**src/rtl/instr_encoder.sv**
```systemverilog
// RV32I instruction encoder: assembles a 32-bit word from decoded fields and
// streams it into sequential instruction-memory word addresses.
module instr_encoder #(
    parameter int ADDR_W    = 8,
    parameter int BASE_ADDR = 0
) (
    input  logic              clk,
    input  logic              reset,
    input  logic              clear,
    input  logic              in_valid,
    output logic              in_ready,
    input  logic [6:0]        op,
    input  logic [4:0]        rd,
    input  logic [4:0]        rs1,
    input  logic [4:0]        rs2,
    input  logic [2:0]        funct3,
    input  logic              funct7b5,
    input  logic [12:0]       imm,
    output logic              imem_we,
    output logic [ADDR_W-1:0] imem_addr,
    output logic [31:0]       imem_wdata,
    output logic              err,
    output logic              full,
    output logic [ADDR_W:0]   count
);

    localparam logic [6:0] OP_R  = 7'b0110011;
    localparam logic [6:0] OP_I  = 7'b0010011;
    localparam logic [6:0] OP_LD = 7'b0000011;
    localparam logic [6:0] OP_S  = 7'b0100011;
    localparam logic [6:0] OP_B  = 7'b1100011;

    localparam logic [ADDR_W-1:0] BASE = ADDR_W'(BASE_ADDR);
    localparam logic [ADDR_W-1:0] TOP  = '1;

    typedef enum logic {
        ST_LOADING,
        ST_FULL
    } state_t;

    state_t            state, state_next;
    logic [ADDR_W-1:0] ptr, ptr_next;
    logic [ADDR_W-1:0] addr_next;
    logic [ADDR_W:0]   count_next;
    logic [31:0]       wdata_next;
    logic              we_next, err_next;
    logic [31:0]       enc;
    logic              bad, is_shift, imm_ovf, accept;

    assign is_shift = (funct3 == 3'b001) || (funct3 == 3'b101);
    // The 13-bit immediate only fits a 12-bit field when bits 12 and 11 agree.
    assign imm_ovf  = imm[12] ^ imm[11];

    // NOTE: every signal written here gets a default first, so no path infers a latch.
    always_comb begin
        enc = '0;
        bad = 1'b0;
        case (op)
            OP_R: enc = {1'b0, funct7b5, 5'b0, rs2, rs1, funct3, rd, op};
            OP_I: begin
                if (is_shift) begin
                    enc = {1'b0, funct7b5, 5'b0, imm[4:0], rs1, funct3, rd, op};
                    bad = |imm[11:5];
                end else begin
                    enc = {imm[11:0], rs1, funct3, rd, op};
                    bad = imm_ovf;
                end
            end
            OP_LD: begin
                enc = {imm[11:0], rs1, funct3, rd, op};
                bad = imm_ovf;
            end
            OP_S: begin
                enc = {imm[11:5], rs2, rs1, funct3, imm[4:0], op};
                bad = imm_ovf;
            end
            OP_B: begin
                enc = {imm[12], imm[10:5], rs2, rs1, funct3, imm[4:1], imm[11], op};
                bad = imm[0];
            end
            default: bad = 1'b1;
        endcase
    end

    assign in_ready = (state == ST_LOADING) && !clear;
    assign accept   = in_valid && in_ready;
    assign full     = (state == ST_FULL);

    always_comb begin
        state_next = state;
        ptr_next   = ptr;
        count_next = count;
        addr_next  = imem_addr;
        wdata_next = imem_wdata;
        we_next    = 1'b0;
        err_next   = 1'b0;
        if (clear) begin
            state_next = ST_LOADING;
            ptr_next   = BASE;
            count_next = '0;
        end else if (accept) begin
            if (bad) begin
                err_next = 1'b1;
            end else begin
                we_next    = 1'b1;
                addr_next  = ptr;
                wdata_next = enc;
                ptr_next   = ptr + ADDR_W'(1);
                count_next = count + (ADDR_W + 1)'(1);
                // Top address written: pointer wraps to 0 but stays parked until clear.
                if (ptr == TOP) state_next = ST_FULL;
            end
        end
    end

    // NOTE: sequential state uses non-blocking assignments so every flop samples pre-edge values.
    always_ff @(posedge clk or posedge reset) begin
        if (reset) begin
            state      <= ST_LOADING;
            ptr        <= BASE;
            count      <= '0;
            imem_we    <= 1'b0;
            imem_addr  <= '0;
            imem_wdata <= '0;
            err        <= 1'b0;
        end else begin
            state      <= state_next;
            ptr        <= ptr_next;
            count      <= count_next;
            imem_we    <= we_next;
            imem_addr  <= addr_next;
            imem_wdata <= wdata_next;
            err        <= err_next;
        end
    end

endmodule

```
**config.mk**
```make
export PLATFORM = asap7
export DESIGN_NAME = instr_encoder
export DESIGN_NICKNAME = d
export VERILOG_FILES = /design/src/rtl/instr_encoder.sv
export SDC_FILE = /design/constraint.sdc
export NUM_CORES = 1
export LEC_CHECK = 0
export ABC_AREA = 1
export BUFFER_PORTS_ARGS = -buffer_cell BUFx2_ASAP7_75t_R
export CAP_MARGIN = 20
export CORE_ASPECT_RATIO = 0.7
export CORE_MARGIN = 1
export CORE_UTILIZATION = 50
export CORNER = WC
export DETAILED_ROUTE_END_ITERATION = 16
export HOLD_SLACK_MARGIN = 8.0
export PLACE_DENSITY = 0.75
export SETUP_SLACK_MARGIN = 5.0
export SLEW_MARGIN = 20
export SYNTH_ARGS = -nofsm -noshare
export SYNTH_HDL_FRONTEND = slang
export SYNTH_SLANG_ARGS = --single-unit
```
**constraint.sdc**
```tcl
# times in ps, capacitances in fF
create_clock -name clk -period 505 [get_ports clk]
set_input_delay 25.25 -clock clk [delete_from_list [all_inputs] [get_ports clk]]
set_output_delay 25.25 -clock clk [all_outputs]
set_load 10 [all_outputs]
```
**asap7_excerpts/config.mk**
```make
# From asap7/config.mk (excerpt)
# The design's config.mk overrides what is set with ?=.
export DONT_USE_CELLS          = *x1p*_ASAP7* *xp*_ASAP7*
export DONT_USE_CELLS          += SDF* ICG*
export IO_PLACER_H             ?= M4
export IO_PLACER_V             ?= M5
export MIN_ROUTING_LAYER       ?= M2
export MIN_CLK_ROUTING_LAYER   ?= M4
export MAX_ROUTING_LAYER       ?= M7
```
**asap7_excerpts/tech.lef**
```lef
# From asap7/lef/asap7_tech_1x_201209.lef (excerpt)
LAYER M1
  TYPE ROUTING ;
  DIRECTION VERTICAL ;
  PITCH 0.036 ;
  WIDTH 0.018 ;
END M1
LAYER M2
  TYPE ROUTING ;
  DIRECTION HORIZONTAL ;
  WIDTH 0.018 ;
  PITCH 0.045 0.036 ;
END M2
LAYER M3
  TYPE ROUTING ;
  DIRECTION VERTICAL ;
  PITCH 0.036 ;
  WIDTH 0.018 ;
END M3
LAYER M4
  TYPE ROUTING ;
  DIRECTION HORIZONTAL ;
  PITCH 0.048 ;
  WIDTH 0.024 ;
END M4
LAYER M5
  TYPE ROUTING ;
  DIRECTION VERTICAL ;
  PITCH 0.048 ;
  WIDTH 0.024 ;
END M5
LAYER M6
  TYPE ROUTING ;
  DIRECTION HORIZONTAL ;
  PITCH 0.064 ;
  WIDTH 0.032 ;
END M6
LAYER M7
  TYPE ROUTING ;
  DIRECTION VERTICAL ;
  PITCH 0.064 ;
  WIDTH 0.032 ;
  TYPE ROUTING ;
  DIRECTION VERTICAL ;
END M7
# From asap7/lef/asap7sc7p5t_28_R_1x_220121a.lef (excerpt)
SITE asap7sc7p5t
  CLASS CORE ;
  SIZE 0.054 BY 0.270 ;
END asap7sc7p5t
```
**asap7_excerpts/setRC.tcl**
```tcl
# From asap7/setRC.tcl (excerpt)
# kohm/um and fF/um, for estimates until the routed wires are extracted.
set_layer_rc -layer M2 -resistance 4.62311E-02 -capacitance 1.84542E-01
set_layer_rc -layer M3 -resistance 3.63251E-02 -capacitance 1.53955E-01
set_layer_rc -layer M4 -resistance 2.03083E-02 -capacitance 1.89434E-01
set_layer_rc -layer M5 -resistance 1.93005E-02 -capacitance 1.71593E-01
set_layer_rc -layer M6 -resistance 1.18619E-02 -capacitance 1.76146E-01
set_layer_rc -layer M7 -resistance 1.25311E-02 -capacitance 1.47030E-01
set_wire_rc -signal -resistance 3.23151E-02 -capacitance 1.73323E-01
set_wire_rc -clock -resistance 5.13971E-02 -capacitance 1.44549E-01
```
**asap7_excerpts/cells.lib**
```liberty
/* Parts of the Liberty data used for synthesis and timing (excerpt, values as in the source). It
   holds, for a selection of cell families, the type with the most instances after synthesis of run
   1. Some cells of the worst setup path after layout of run 1 are included. Some of that path's
   arcs have their delay table, in full. Further tables are examples, with their first few index
   points only. Units and nominal conditions, the same in each file, are given once. Everything else
   is left out. */
/* asap7/lib/NLDM/asap7sc7p5t_INVBUF_RVT_SS_nldm_220122.lib.gz */
library (asap7sc7p5t_INVBUF_RVT_SS_nldm_211120) {
  delay_model : table_lookup;
  capacitive_load_unit (1,ff);
  leakage_power_unit : "1pW";
  time_unit : "1ps";
  voltage_unit : "1V";
  nom_temperature : 100;
  nom_voltage : 0.63;
  operating_conditions (PVT_0P63V_100C) {
    process : 1;
    temperature : 100;
    voltage : 0.63;
  }
  cell (INVx1_ASAP7_75t_R) {
    area : 0.04374;
    leakage_power () {
      value : 707.158;
    }
    pin (Y) {
      direction : output;
      function : "!A";
    }
    pin (A) {
      direction : input;
      capacitance : 0.578766;
    }
  }
}
/* asap7/lib/NLDM/asap7sc7p5t_OA_RVT_SS_nldm_211120.lib.gz */
library (asap7sc7p5t_OA_RVT_SS_nldm_211120) {
  power_lut_template (power_template_7x7_x1) {
    variable_1 : input_transition_time;
    variable_2 : total_output_net_capacitance;
  }
  cell (OAI21x1_ASAP7_75t_R) {
    area : 0.11664;
    leakage_power () {
      value : 1909.21;
    }
    pin (Y) {
      direction : output;
      function : "(!A1 * !A2) + (!B)";
      internal_power () {
        related_pin : "B";
        when : "(!A1 * A2)";
        rise_power (power_template_7x7_x1) {
          index_1 ("5, 10, 20");
          index_2 ("0.72, 1.44, 2.88");
          values ( \
            "0.260313, 0.26357, 0.266428", \
            "0.255686, 0.258936, 0.263544", \
            "0.249446, 0.253824, 0.256895" \
          );
        }
      }
    }
    pin (A1) {
      direction : input;
      capacitance : 1.02824;
    }
    pin (A2) {
      direction : input;
      capacitance : 0.874367;
    }
    pin (B) {
      direction : input;
      capacitance : 1.16756;
    }
  }
}
/* asap7/lib/NLDM/asap7sc7p5t_SEQ_RVT_SS_nldm_220123.lib */
library (asap7sc7p5t_SEQ_RVT_SS_nldm_220123) {
  lu_table_template (delay_template_7x7) {
    variable_1 : input_net_transition;
    variable_2 : total_output_net_capacitance;
  }
  power_lut_template (passive_power_template_7x1) {
    variable_1 : input_transition_time;
  }
  cell (DFFASRHQNx1_ASAP7_75t_R) {
    area : 0.37908;
    leakage_power () {
      value : 4004.39;
    }
    pin (QN) {
      direction : output;
      function : "IQN";
      timing () {
        related_pin : "CLK";
        timing_sense : non_unate;
        timing_type : rising_edge;
        cell_fall (delay_template_7x7) {
          index_1 ("5, 10, 20, 40, 80, 160, 320");
          index_2 ("0.72, 1.44, 2.88, 5.76, 11.52, 23.04, 46.08");
          values ( \
            "80.3453, 89.6984, 103.894, 124.444, 157.11, 215.258, 327.35", \
            "82.1774, 91.5516, 105.75, 126.286, 158.988, 217.08, 329.112", \
            "85.879, 95.2297, 109.433, 129.978, 162.66, 220.817, 332.963", \
            "92.7843, 102.134, 116.347, 136.878, 169.595, 227.733, 339.94", \
            "103.8, 113.186, 127.4, 147.952, 180.674, 238.76, 350.848", \
            "119.48, 128.851, 143.06, 163.615, 196.357, 254.443, 366.515", \
            "141.763, 151.05, 165.217, 185.76, 218.484, 276.574, 388.898" \
          );
        }
      }
    }
    pin (CLK) {
      direction : input;
      capacitance : 0.433982;
      internal_power () {
        when : "(!D * !RESETN * !SETN * !QN)";
        rise_power (passive_power_template_7x1) {
          index_1 ("5, 10, 20");
          values ( \
            "0.212268, 0.210696, 0.208206" \
          );
        }
      }
    }
    pin (D) {
      direction : input;
      capacitance : 0.527811;
    }
    pin (RESETN) {
      direction : input;
      capacitance : 0.704025;
    }
    pin (SETN) {
      direction : input;
      capacitance : 1.02641;
    }
    ff (IQN,IQNN) {
      clear : "!SETN";
      clocked_on : "CLK";
      next_state : "!D";
      preset : "!RESETN";
    }
  }
}
/* asap7/lib/NLDM/asap7sc7p5t_SIMPLE_RVT_SS_nldm_211120.lib.gz */
library (asap7sc7p5t_SIMPLE_RVT_SS_nldm_211120) {
  lu_table_template (delay_template_7x7_x1) {
    variable_1 : input_net_transition;
    variable_2 : total_output_net_capacitance;
  }
  cell (NAND2x1_ASAP7_75t_R) {
    area : 0.08748;
    leakage_power () {
      value : 1019.9;
    }
    pin (Y) {
      direction : output;
      function : "(!A) + (!B)";
      timing () {
        related_pin : "B";
        timing_sense : negative_unate;
        timing_type : combinational;
        cell_rise (delay_template_7x7_x1) {
          index_1 ("5, 10, 20, 40, 80, 160, 320");
          index_2 ("0.72, 1.44, 2.88, 5.76, 11.52, 23.04, 46.08");
          values ( \
            "12.3744, 17.2705, 26.6898, 45.2205, 82.0822, 155.694, 302.851", \
            "13.9611, 18.9133, 28.3629, 46.9443, 83.8282, 157.491, 304.64", \
            "17.548, 22.3197, 31.8669, 50.5575, 87.4359, 161.049, 308.168", \
            "23.1055, 29.3877, 39.2225, 57.8283, 94.6082, 168.332, 315.63", \
            "30.7731, 39.3122, 52.6255, 72.7843, 109.539, 182.741, 330.503", \
            "41.2719, 53.0757, 71.5333, 99.1841, 140.36, 213.306, 360.3", \
            "56.4957, 71.9807, 96.7436, 134.789, 192.036, 275.345, 422.132" \
          );
        }
      }
    }
    pin (A) {
      direction : input;
      capacitance : 0.924899;
    }
    pin (B) {
      direction : input;
      capacitance : 0.924444;
    }
  }
}
```
[Cells and area after synthesis of run 1, for the excerpt's cell types]
Instances and area
  INVx1: number 74, area 3.237 um^2
  DFFASRHQNx1: number 57, area 21.608 um^2
  OAI21x1: number 57, area 6.648 um^2
  NAND2x1: number 47, area 4.112 um^2
  other types (27): number 150, area 17.802 um^2
  total: number 385, area 53.407 um^2

[Cell delays on the worst setup path of the routed design of run 1]
Extracted parasitics: loads include the wires, and delays are computed at the effective capacitance, not at the whole load.
Launch
  path kind: flip-flop to flip-flop
  clock arrival at the launching flip-flop: 88.4 ps
Arc by arc
  DFFASRHQNx1: timing arc CLK to QN, edges rise to fall, wire delay to the input 0.0 ps, slew at the input 29.4 ps, load 2.97 fF, arc delay 113.2 ps, arrival at the output 201.6 ps
  AND3x1: timing arc B to Y, edges fall to fall, wire delay to the input 0.3 ps, slew at the input 61.3 ps, load 5.89 fF, arc delay 63.5 ps, arrival at the output 265.5 ps
  INVx2: timing arc A to Y, edges fall to rise, wire delay to the input 0.6 ps, slew at the input 67.0 ps, load 3.16 fF, arc delay 33.2 ps, arrival at the output 299.2 ps
  NOR3x2: timing arc C to Y, edges rise to fall, wire delay to the input 0.2 ps, slew at the input 40.3 ps, load 2.97 fF, arc delay 33.1 ps, arrival at the output 332.5 ps
  BUFx6f: timing arc A to Y, edges fall to fall, wire delay to the input 0.3 ps, slew at the input 33.6 ps, load 38.49 fF, arc delay 60.3 ps, arrival at the output 393.1 ps
  NAND2x1: timing arc B to Y, edges fall to rise, wire delay to the input 5.6 ps, slew at the input 82.0 ps, load 1.87 fF, arc delay 43.7 ps, arrival at the output 442.3 ps
  INVx1: timing arc A to Y, edges rise to fall, wire delay to the input 0.1 ps, slew at the input 50.6 ps, load 0.96 fF, arc delay 21.7 ps, arrival at the output 464.1 ps
  NOR2x1: timing arc A to Y, edges fall to rise, wire delay to the input 0.0 ps, slew at the input 22.1 ps, load 0.58 fF, arc delay 17.9 ps, arrival at the output 482.0 ps
End of the path
  arrival: 482.1 ps
  required time: 565.7 ps
  setup slack: 83.6 ps

==> results, run 1 <==
- The clock latency reported for the late side of the worst-skew pair is about 89 ps.
- STA classifies the critical path startpoint as a flip-flop.
- The count of endpoints failing setup in the final report is 0.
- The average routed wire per standard cell is 1.60 um.
- The count of TritonRoute iterations in the first routing pass is 3.
- In this run the critical register-to-register path is launched from full.
- After global routing the overflow that remains totals 0.
- For this run, the number of Yosys warnings is 1.
- The initialized floorplan defines 31 standard-cell rows.
- The global placement routability congestion is 0.523.
- The area used by sequential logic in the layout is around 22 um2.
- In this run the mean area of a mapped cell was 0.139 um2.
- Summed over all nets, wire length on M3 after detailed routing comes to between 500 and 600 um.
- The area growth from synthesis to final layout is 30.4%.
- In this run the worst path has a maximum fanout of 29.
- The tree is rooted in a BUFx4_ASAP7_75t_R.
- The number of clock sinks is 57.
- The arrival time reported for the critical path endpoint is 482 ps.
- For this design the static power due to leakage is between 700 and 800 nW.
- The clock slew at the register clock pins of the worst setup and hold paths is a little over 30 ps.
- The final setup slack of the worst path is 83.6 ps.
- The iteration-0 DRC count of the detailed router is a little over 60.
- The power per cell area is roughly 4300 mW/mm2.
- The maximum buffer depth of the clock tree is 2.
- The routed wire length on M4 is about 87 um.
- The clock tree synthesis step divided the H-tree into 3 levels.
- The count of cells resized by post-cts repair is 0.
- By instance count, the leading cell after synthesis is INVx1_ASAP7_75t_R.
- The maximum ir drop on the vdd rail is 0.00173 V.
- In the final layout, the share of cells above drive strength 1 is roughly 40%.
- The number of CTS-inserted buffers is 9.
- By area the synthesized netlist is led by DFFASRHQNx1_ASAP7_75t_R (40%), OAI21x1_ASAP7_75t_R (12%), NAND2x1_ASAP7_75t_R (7.7%), NAND2x2_ASAP7_75t_R (6.3%), INVx1_ASAP7_75t_R (6.1%).
- The post-layout net count is between 600 and 700.
- The worst-case setup slack after placement is 74.9 ps.
- The flow ran to the end, and the final reports show no timing, DRC or antenna violations.
- The repair_antennas step left the layout with diodes totalling 0.
- Detailed placement finished with a half-perimeter wire length of just under 800 um.
- The residual antenna-violating net count after detailed routing is 0.
- The number of hold-slack violations in the final timing report is 0.
- The number of distinct library cell variants in the gate-level netlist after synthesis is 31.
- Of the post-synthesis cell area, the dominant cell type holds between 40 and 50%.
- The post-route fraction of the period consumed by the critical path is a little over four fifths.
- The primary flip-flop cell chosen by synthesis mapping is DFFASRHQNx1_ASAP7_75t_R.
- TritonCTS built the clock tree.
- Derived from the worst setup path, the maximum achievable clock frequency is approximately 2400 MHz.
- The type of the worst setup path is flip-flop to flip-flop.
- The data required time of the critical path is 566 ps.
- Across the run, the number of max-cap violations was 0.
- STA classifies the critical path endpoint as a flip-flop.
- The synthesized design spends more area on one cell type than any other, namely DFFASRHQNx1_ASAP7_75t_R.
- The launching instance or port of the critical path is full.
- Setup slack on the worst reg-to-reg path comes out at 84 ps.
- The die covers ~150 um2.
- Counting the fill cells in the layout gives about 540.
- For this run, the share of the core covered by cells in the final layout is 67.6%.
- In this run the tightest slew margin relative to its limit is ~60%.
- The final number of max-transition violations is 0.
- For this run, asynchronously set or reset flops after synthesis account for 100%.
- The core outline area is slightly above 100 um2.
- Synthesis produced a netlist whose cell count is about 390.
- Pin placement for this block handled 96 I/O pins.
- The routed layout has ~4000 vias.
- The synthesized design contains between 50 and 60 register bits.
- The launch instance of the worst min-delay path is rs1[0].
- By count the netlist is led by INVx1_ASAP7_75t_R (74), DFFASRHQNx1_ASAP7_75t_R (57), OAI21x1_ASAP7_75t_R (57).
- The number of DRC violations after detailed routing is 0.
- The clock skew after layout is 5.10 ps.
- In the global route stage, overall resource usage came out at under 10%.
- The detailed router put a total of ~410 um of wire on M2.
- The minimum clock period after layout is between 400 and 500 ps.
- The tightest min-delay check is of the primary input to flip-flop type.
- The area occupied by multi-input gates is around 26 um2.
- The height of the die is between 10 and 15 um.
- Setup repair after global routing left no endpoint under its margin.
- The initial core utilization is between 50% and 60%.
- The first global-routing pass estimated roughly 1.8 mm of wire.
- The register area share after synthesis is about two fifths.
- The ratio of routed vias to standard cells is about 6.
- The die width is 14.4 um.
- Port buffering added 93 buffers.
- The post-synthesis cell area is about 53 um2.
- Wires add up to around 1.1 mm.
- The pin slew with the least headroom to its limit is 128 ps.
- The number of global-route vias before repair is between 3000 and 4000.
- After routing, the total negative slack on setup checks comes to 0 ps.
- Entering global routing, the biggest net connects 53 pins.
cells by family (layout without fill, tap and decap cells):
logic type	after synthesis	count (layout)	synth area share [%]
other	2	59	0.164
AO/OA/AOI/OAI	91	91	20.0
buffers and inverters	98	259	11.4
flip-flops	57	57	40.5
AND/OR/NAND/NOR	134	134	27.1
XOR/XNOR	3	3	0.901
through the flow:
stage                     power, W  cells  hold WS [ps]  area [um2]
after floorplan           0.000182    442          30.0        55.9
after global placement    0.000206    587          61.6        62.8
after detailed placement  0.000207    587          62.3        62.8
after CTS                 0.000300    661          14.2        68.9
after global routing      0.000309    665          13.0        69.6
final                     0.000300    665          16.5        69.6
path summary, 6_finish.rpt:
| path | endpoint | cells past startpoint |
|---|---|---|
| worst max-delay path | ptr[0] | 7 |
| worst min-delay path | imem_wdata[15] | 5 |
| worst max register to register | ptr[0] | 7 |
| worst min register to register | imem_wdata[15] | 1 |
| max in group asynchronous | count[6] | 7 |
| min in group asynchronous | imem_wdata[31] | 5 |
layout make-up:
class / count / share of cell area (%)
Clock buffer: 13 / 2.41
Clock inverter: 3 / 0.335
Inverter: 81 / 5.32
Multi-Input combinational cell: 228 / 36.8
Sequential cell: 57 / 31.0
Tap cell: 62 / 2.60
Tie cell: 59 / 3.71
Timing Repair Buffer: 162 / 17.8
flip-flops by register name (all words and copies together) (netlist names):
name        count
imem_wdata     29
err             1
count           9
imem_we         1
full            1
imem_addr       8
ptr             8
metal layers:
layer  track usage [%]  part of all wire [%]
M2                20.2                    39
M3                17.6                    48
M4                3.04                   8.2
M5                2.80                   4.6
M6                   0                     0
M7                   0                     0
report_power, final:
group / leakage [nW] / total, W / switching (W) / internal [W]
sequential: 129 / 0.000104 / 0.00000965 / 0.0000946
clock: 33.5 / 0.0000894 / 0.0000391 / 0.0000503
combinational: 554 / 0.000106 / 0.0000760 / 0.0000293
worst max-delay path: stages, from the launching register on:
cell	delay [ps]
DFFASRHQNx1_ASAP7_75t_R	113
AND3x1_ASAP7_75t_R	64
INVx2_ASAP7_75t_R	33
NOR3x2_ASAP7_75t_R	33
BUFx6f_ASAP7_75t_R	60
NAND2x1_ASAP7_75t_R	44
INVx1_ASAP7_75t_R	22
NOR2x1_ASAP7_75t_R	18
cells in the final DEF, fill, tap and decap left out, drive strengths merged:
cell | synthesis | final
OAI21 | 57 | 57
NAND3 | 6 | 6
AO21 | 2 | 2
AO32 | 5 | 5
TIELO | 1 | 2
AOI21 | 17 | 17
AOI22 | 5 | 5
DFFASRHQN | 57 | 57
XNOR2 | 1 | 1
OA22 | 1 | 1
NOR2 | 35 | 35
TIEHI | 1 | 57
NOR3 | 4 | 4
BUF | 17 | 175
INV | 81 | 84
AND3 | 9 | 9
NAND2 | 70 | 70
XOR2 | 2 | 2
OA21 | 4 | 4
AND2 | 10 | 10
timing repair:
item	in CTS	in global routing
hold buffers	58	2
setup buffers	0	0
endpoints found under the hold margin	89	9
(Power assumes the default switching activity.)
==> run 2, diff against run 1 <==
ABC_AREA = 0   (was 1)
CORE_UTILIZATION = 48   (was 50)
PLACE_DENSITY = 0.77   (was 0.75)
clock period = 360 ps   (was 505 ps; I/O delays follow)
==> results, run 2 <==
- The post-layout net count is 590 (-8.0%).
- The minimum clock period after layout was 413 ps (-8.87 ps).
- The wire length of the first global-routing pass came to 1.71 mm (-2.6%).
- The clock slew at the register clock pins of the worst setup and hold paths is 31 ps (about the same).
- The ratio of cells with drive above 1 in the final layout was 50.7% (+12 points).
- The residual antenna-violating net count after detailed routing is 0 (unchanged).
- The reported leakage power came to 798 nW (+11%).
- The peak fanout along the critical path was 39 (+34%).
- The maximum ir drop on the vdd rail was 0.00464 V (+170%).
- The root buffer cell is BUFx4_ASAP7_75t_R.
- The count of endpoints failing setup in the final report came to 57 (+57).
- The final setup slack of the worst path is -52.5 ps (-136 ps).
- TritonCTS built the clock tree.
- The run finished, with violations left.
- The startpoint identified for the worst register-to-register timing path is full.
- The end of the critical path is count[4].
- The data required time of the critical path is 417 ps (-149 ps).
- The worst-case reg-to-reg path depth is 6 (-1).
- The count of yosys warnings during synthesis came to 1 (unchanged).
- The area growth from synthesis to final layout is 50.0%.
- The number of top-level pins is 96 (unchanged).
- The number of vias in the routed layout is 3779 (-5.3%).
- The category of the worst setup path launch point is a flip-flop.
- The share of the synthesized area in the top cell type is 51.5% (+11 points).
- The die area is 129 um2 (-15%).
- The number of flip-flops in the largest register is 29 (unchanged).
- The final reports fail on setup timing.
- The average routed wire per standard cell is 1.77 um (+11%).
- The most critical setup path has its startpoint at full.
- The iteration-0 DRC count of the detailed router was 103 (+69%).
- The element type at the critical path end is a flip-flop.
- The type of the worst setup path is flip-flop to flip-flop.
- Setup repair after global routing could not meet its margin everywhere.
- The library cell used most frequently in the layout, excluding fill and tap cells, is BUFx2_ASAP7_75t_R.
- The count of cell instances traversed by the critical path is 6 (-1).
- The final cell utilization of the core was 74.8% (+7.2 points).
- The number of buffers added on ports is 93 (unchanged).
- After synthesis, the most frequently instantiated cells are INVx1_ASAP7_75t_R (60), DFFASRHQNx1_ASAP7_75t_R (57), OA21x2_ASAP7_75t_R (22).
- The post-synthesis cell area was 41.9 um2 (-22%).
- The post-synthesis cell count is 295 (-23%).
- The worst slew margin relative to its limit is 46.0% (-14 points).
- The critical path goes through INVx3 > OR3x1 > OR3x2 > BUFx12f > OAI21x1 > AND3x1.
- The number of distinct library cell variants in the gate-level netlist after synthesis is 33 (+6.5%).
- The arrival time reported for the critical path endpoint is 470 ps (-12 ps).
- The global placement routability congestion is 0.578 (+11%).
- The final wirelength is 1.08 mm (+1.4%).
- The fraction of registers with async set/reset is 100% (unchanged).
- The number of global-route vias before repair is 3519 (-6.5%).
- The kind of cell adding the most delay to the critical path is simple AND/OR/NAND/NOR gates.
- The number of clock sinks is 57 (unchanged).
- The count of TritonRoute iterations in the first routing pass came to 4 (+1).
- The height of the die was 9.82 um (-7.8%).
- The buffering stage count on the worst path with inverters included was 2 (-1).
- The reported max-cap violation count is 0 (unchanged).
- The synthesized flop and latch total is 57 (unchanged).
- The clock latency reported for the late side of the worst-skew pair is 89 ps (about the same).
- INVx1_ASAP7_75t_R is the most common cell in the netlist.
- The final instance count without filler cells is 608 (-8.6%).
- The power per cell area is 5870 mW/mm2 (+37%).
- The register-to-register setup slack was -53 ps (-136 ps).
- The overall fraction of global-route tracks in use is 10.4% (+1.5 points).
- The filler cell count is 427 (-21%).
- The pin slew with the least headroom to its limit was 173 ps (+45.3 ps).
- In the final layout, the registers with the most flip-flops are imem_wdata (29), count (9).
- The register area share after synthesis came to 51.5% (+11 points).
- The worst hold margin was 12.2 ps (-4.28 ps).
- The initial core utilization is 49.8% (-2.0 points).
- In this run the worst hold path is classified as primary input to flip-flop.
- The maximum buffer depth of the clock tree is 2 (unchanged).
- The average footprint of a synthesized cell was 0.142 um2 (+2.4%).
- The number of CTS-inserted buffers came to 9 (unchanged).
- The maximum cell stage delay along the critical path is 100 ps (-13 ps).
- The worst-case setup slack after placement is -92.0 ps (-167 ps).
- The largest net degree at the start of global routing is 40 (-25%).
- The final number of max-transition violations is 0 (unchanged).
- The clock skew after layout is 6.14 ps (+1.04 ps).
- The number of DRC violations after detailed routing was 0 (unchanged).
- The ratio of routed vias to standard cells was 6.22 (+3.6%).
- In this run the critical register-to-register path is captured at count[4].
- The die width was 13.2 um (-8.2%).
- The count of antenna diodes in the layout is 0 (unchanged).
- The number of hold-slack violations in the final timing report is 0 (unchanged).
- The number of levels in the clock H-tree is 3 (unchanged).
- The core outline area is 84.1 um2 (-18%).
- The number of cells after detailed placement is 532 (-9.4%).
- The count of standard-cell rows is 28 (-9.7%).
- The master of the slowest instance on the critical path is DFFASRHQNx1_ASAP7_75t_R.
- In the layout the commonest cells are BUFx2_ASAP7_75t_R (183), INVx1_ASAP7_75t_R (58), DFFASRHQNx1_ASAP7_75t_R (57), TIEHIx1_ASAP7_75t_R (57), OA21x2_ASAP7_75t_R (22).
- Among all flip-flop cells after synthesis, the most frequent one is DFFASRHQNx1_ASAP7_75t_R.
- The post-route fraction of the period consumed by the critical path came to 115% (+31 points).
- The overflow left after global routing is 0 (unchanged).
- Ranked by flip-flop count, first place goes to imem_wdata.
- The upper clock frequency limit came to 2420 MHz (+2.1%).
- The post-DP HPWL is 745 um (-5.7%).
- Yosys attributes the largest share of cell area to DFFASRHQNx1_ASAP7_75t_R (52%), INVx1_ASAP7_75t_R (6.3%), OA21x2_ASAP7_75t_R (5.4%), AO221x1_ASAP7_75t_R (3.8%), AND2x2_ASAP7_75t_R (3.5%).
- The cell type with the highest aggregate area in the netlist is DFFASRHQNx1_ASAP7_75t_R.
==> run 2: layout make-up <==
type                       instances  area (um2)  share of cell area, %
sequential                        57        21.6                   34.4
multi-input combinational        158        16.6                   26.4
timing repair buffer             198        15.6                   24.9
inverter                          61        2.78                   4.43
tie                               59        2.58                   4.10
clock buffer                      15        1.72                   2.74
tap                               56        1.63                   2.60
timing repair inverter             3       0.219                  0.348
clock inverter                     1      0.0729                  0.116
==> run 2: stage by stage <==
stage | total power (W) | instance area (um2) | setup TNS (ps)
2_1_floorplan | 0.000214 | 45.5 | -3697
3_3_place_gp | 0.000243 | 55.8 | -3658
3_5_place_dp | 0.000244 | 55.8 | -3885
4_1_cts | 0.000370 | 62.2 | -1881
5_1_grt | 0.000381 | 62.9 | -2480
6_report | 0.000369 | 62.9 | -2320
==> run 2: power breakdown <==
group | switching (W) | leakage, nW | internal, W
clock network | 0.0000522 | 30.5 | 0.0000676
registers | 0.00000439 | 113 | 0.000116
logic | 0.0000877 | 654 | 0.0000408
total | 0.000144 | 798 | 0.000224
==> run 2: layer usage <==
| metal | wire length [um] | track usage, % | up-vias |
|---|---|---|---|
| M7 | 0 | 0 | - |
| M4 | 148 | 3.84 | 57 |
| M1 | - | - | 1410 |
| M5 | 54 | 4.01 | 2 |
| M2 | 390 | 24.2 | 1966 |
| M3 | 485 | 19.3 | 344 |
| M6 | 0 | 0 | 0 |
==> run 2: logic make-up (layout without fill, tap and decap cells) <==
logic type / Yosys count / in the layout / synth area share [%]
AOI/OAI and AO/OA: 76 / 76 / 19.9
xor gates and xnor gates: 3 / 3 / 1.18
buffers and inverters: 78 / 278 / 10.0
DFF: 57 / 57 / 51.5
other: 2 / 59 / 0.209
and+or+nand+nor: 79 / 79 / 17.2
==> run 2: worst register-to-register path: stages, from the launching register on <==
cell and delay [ps]:
DFFASRHQNx1_ASAP7_75t_R 100, INVx3_ASAP7_75t_R 17, OR3x1_ASAP7_75t_R 56, OR3x2_ASAP7_75t_R 87
BUFx12f_ASAP7_75t_R 52, OAI21x1_ASAP7_75t_R 32, AND3x1_ASAP7_75t_R 39
==> run 2: how the worst min path moves through the flow <==
| stage | startpoint | slack, ps | end | cells after the start |
|---|---|---|---|---|
| global placement | reset | 68 | count[6] | 2 |
| global route | funct7b5 | 8 | imem_wdata[30] | 4 |
| CTS | funct7b5 | 8 | imem_wdata[30] | 4 |
| floorplan | clear | 8 | full | 1 |
| detailed placement | reset | 69 | imem_wdata[17] | 2 |
| finish | funct7b5 | 12 | imem_wdata[30] | 4 |
==> run 2: repair_timing <==
| item | CTS | global route |
|---|---|---|
| endpoints found under the hold margin | 61 | 1 |
| resized for setup | 28 | 4 |
| pin swaps | 19 | 10 |
| setup buffers | 6 | 6 |
| cloned | 3 | 1 |
| endpoints found under the setup margin | 56 | 57 |
| hold buffers | 43 | 1 |
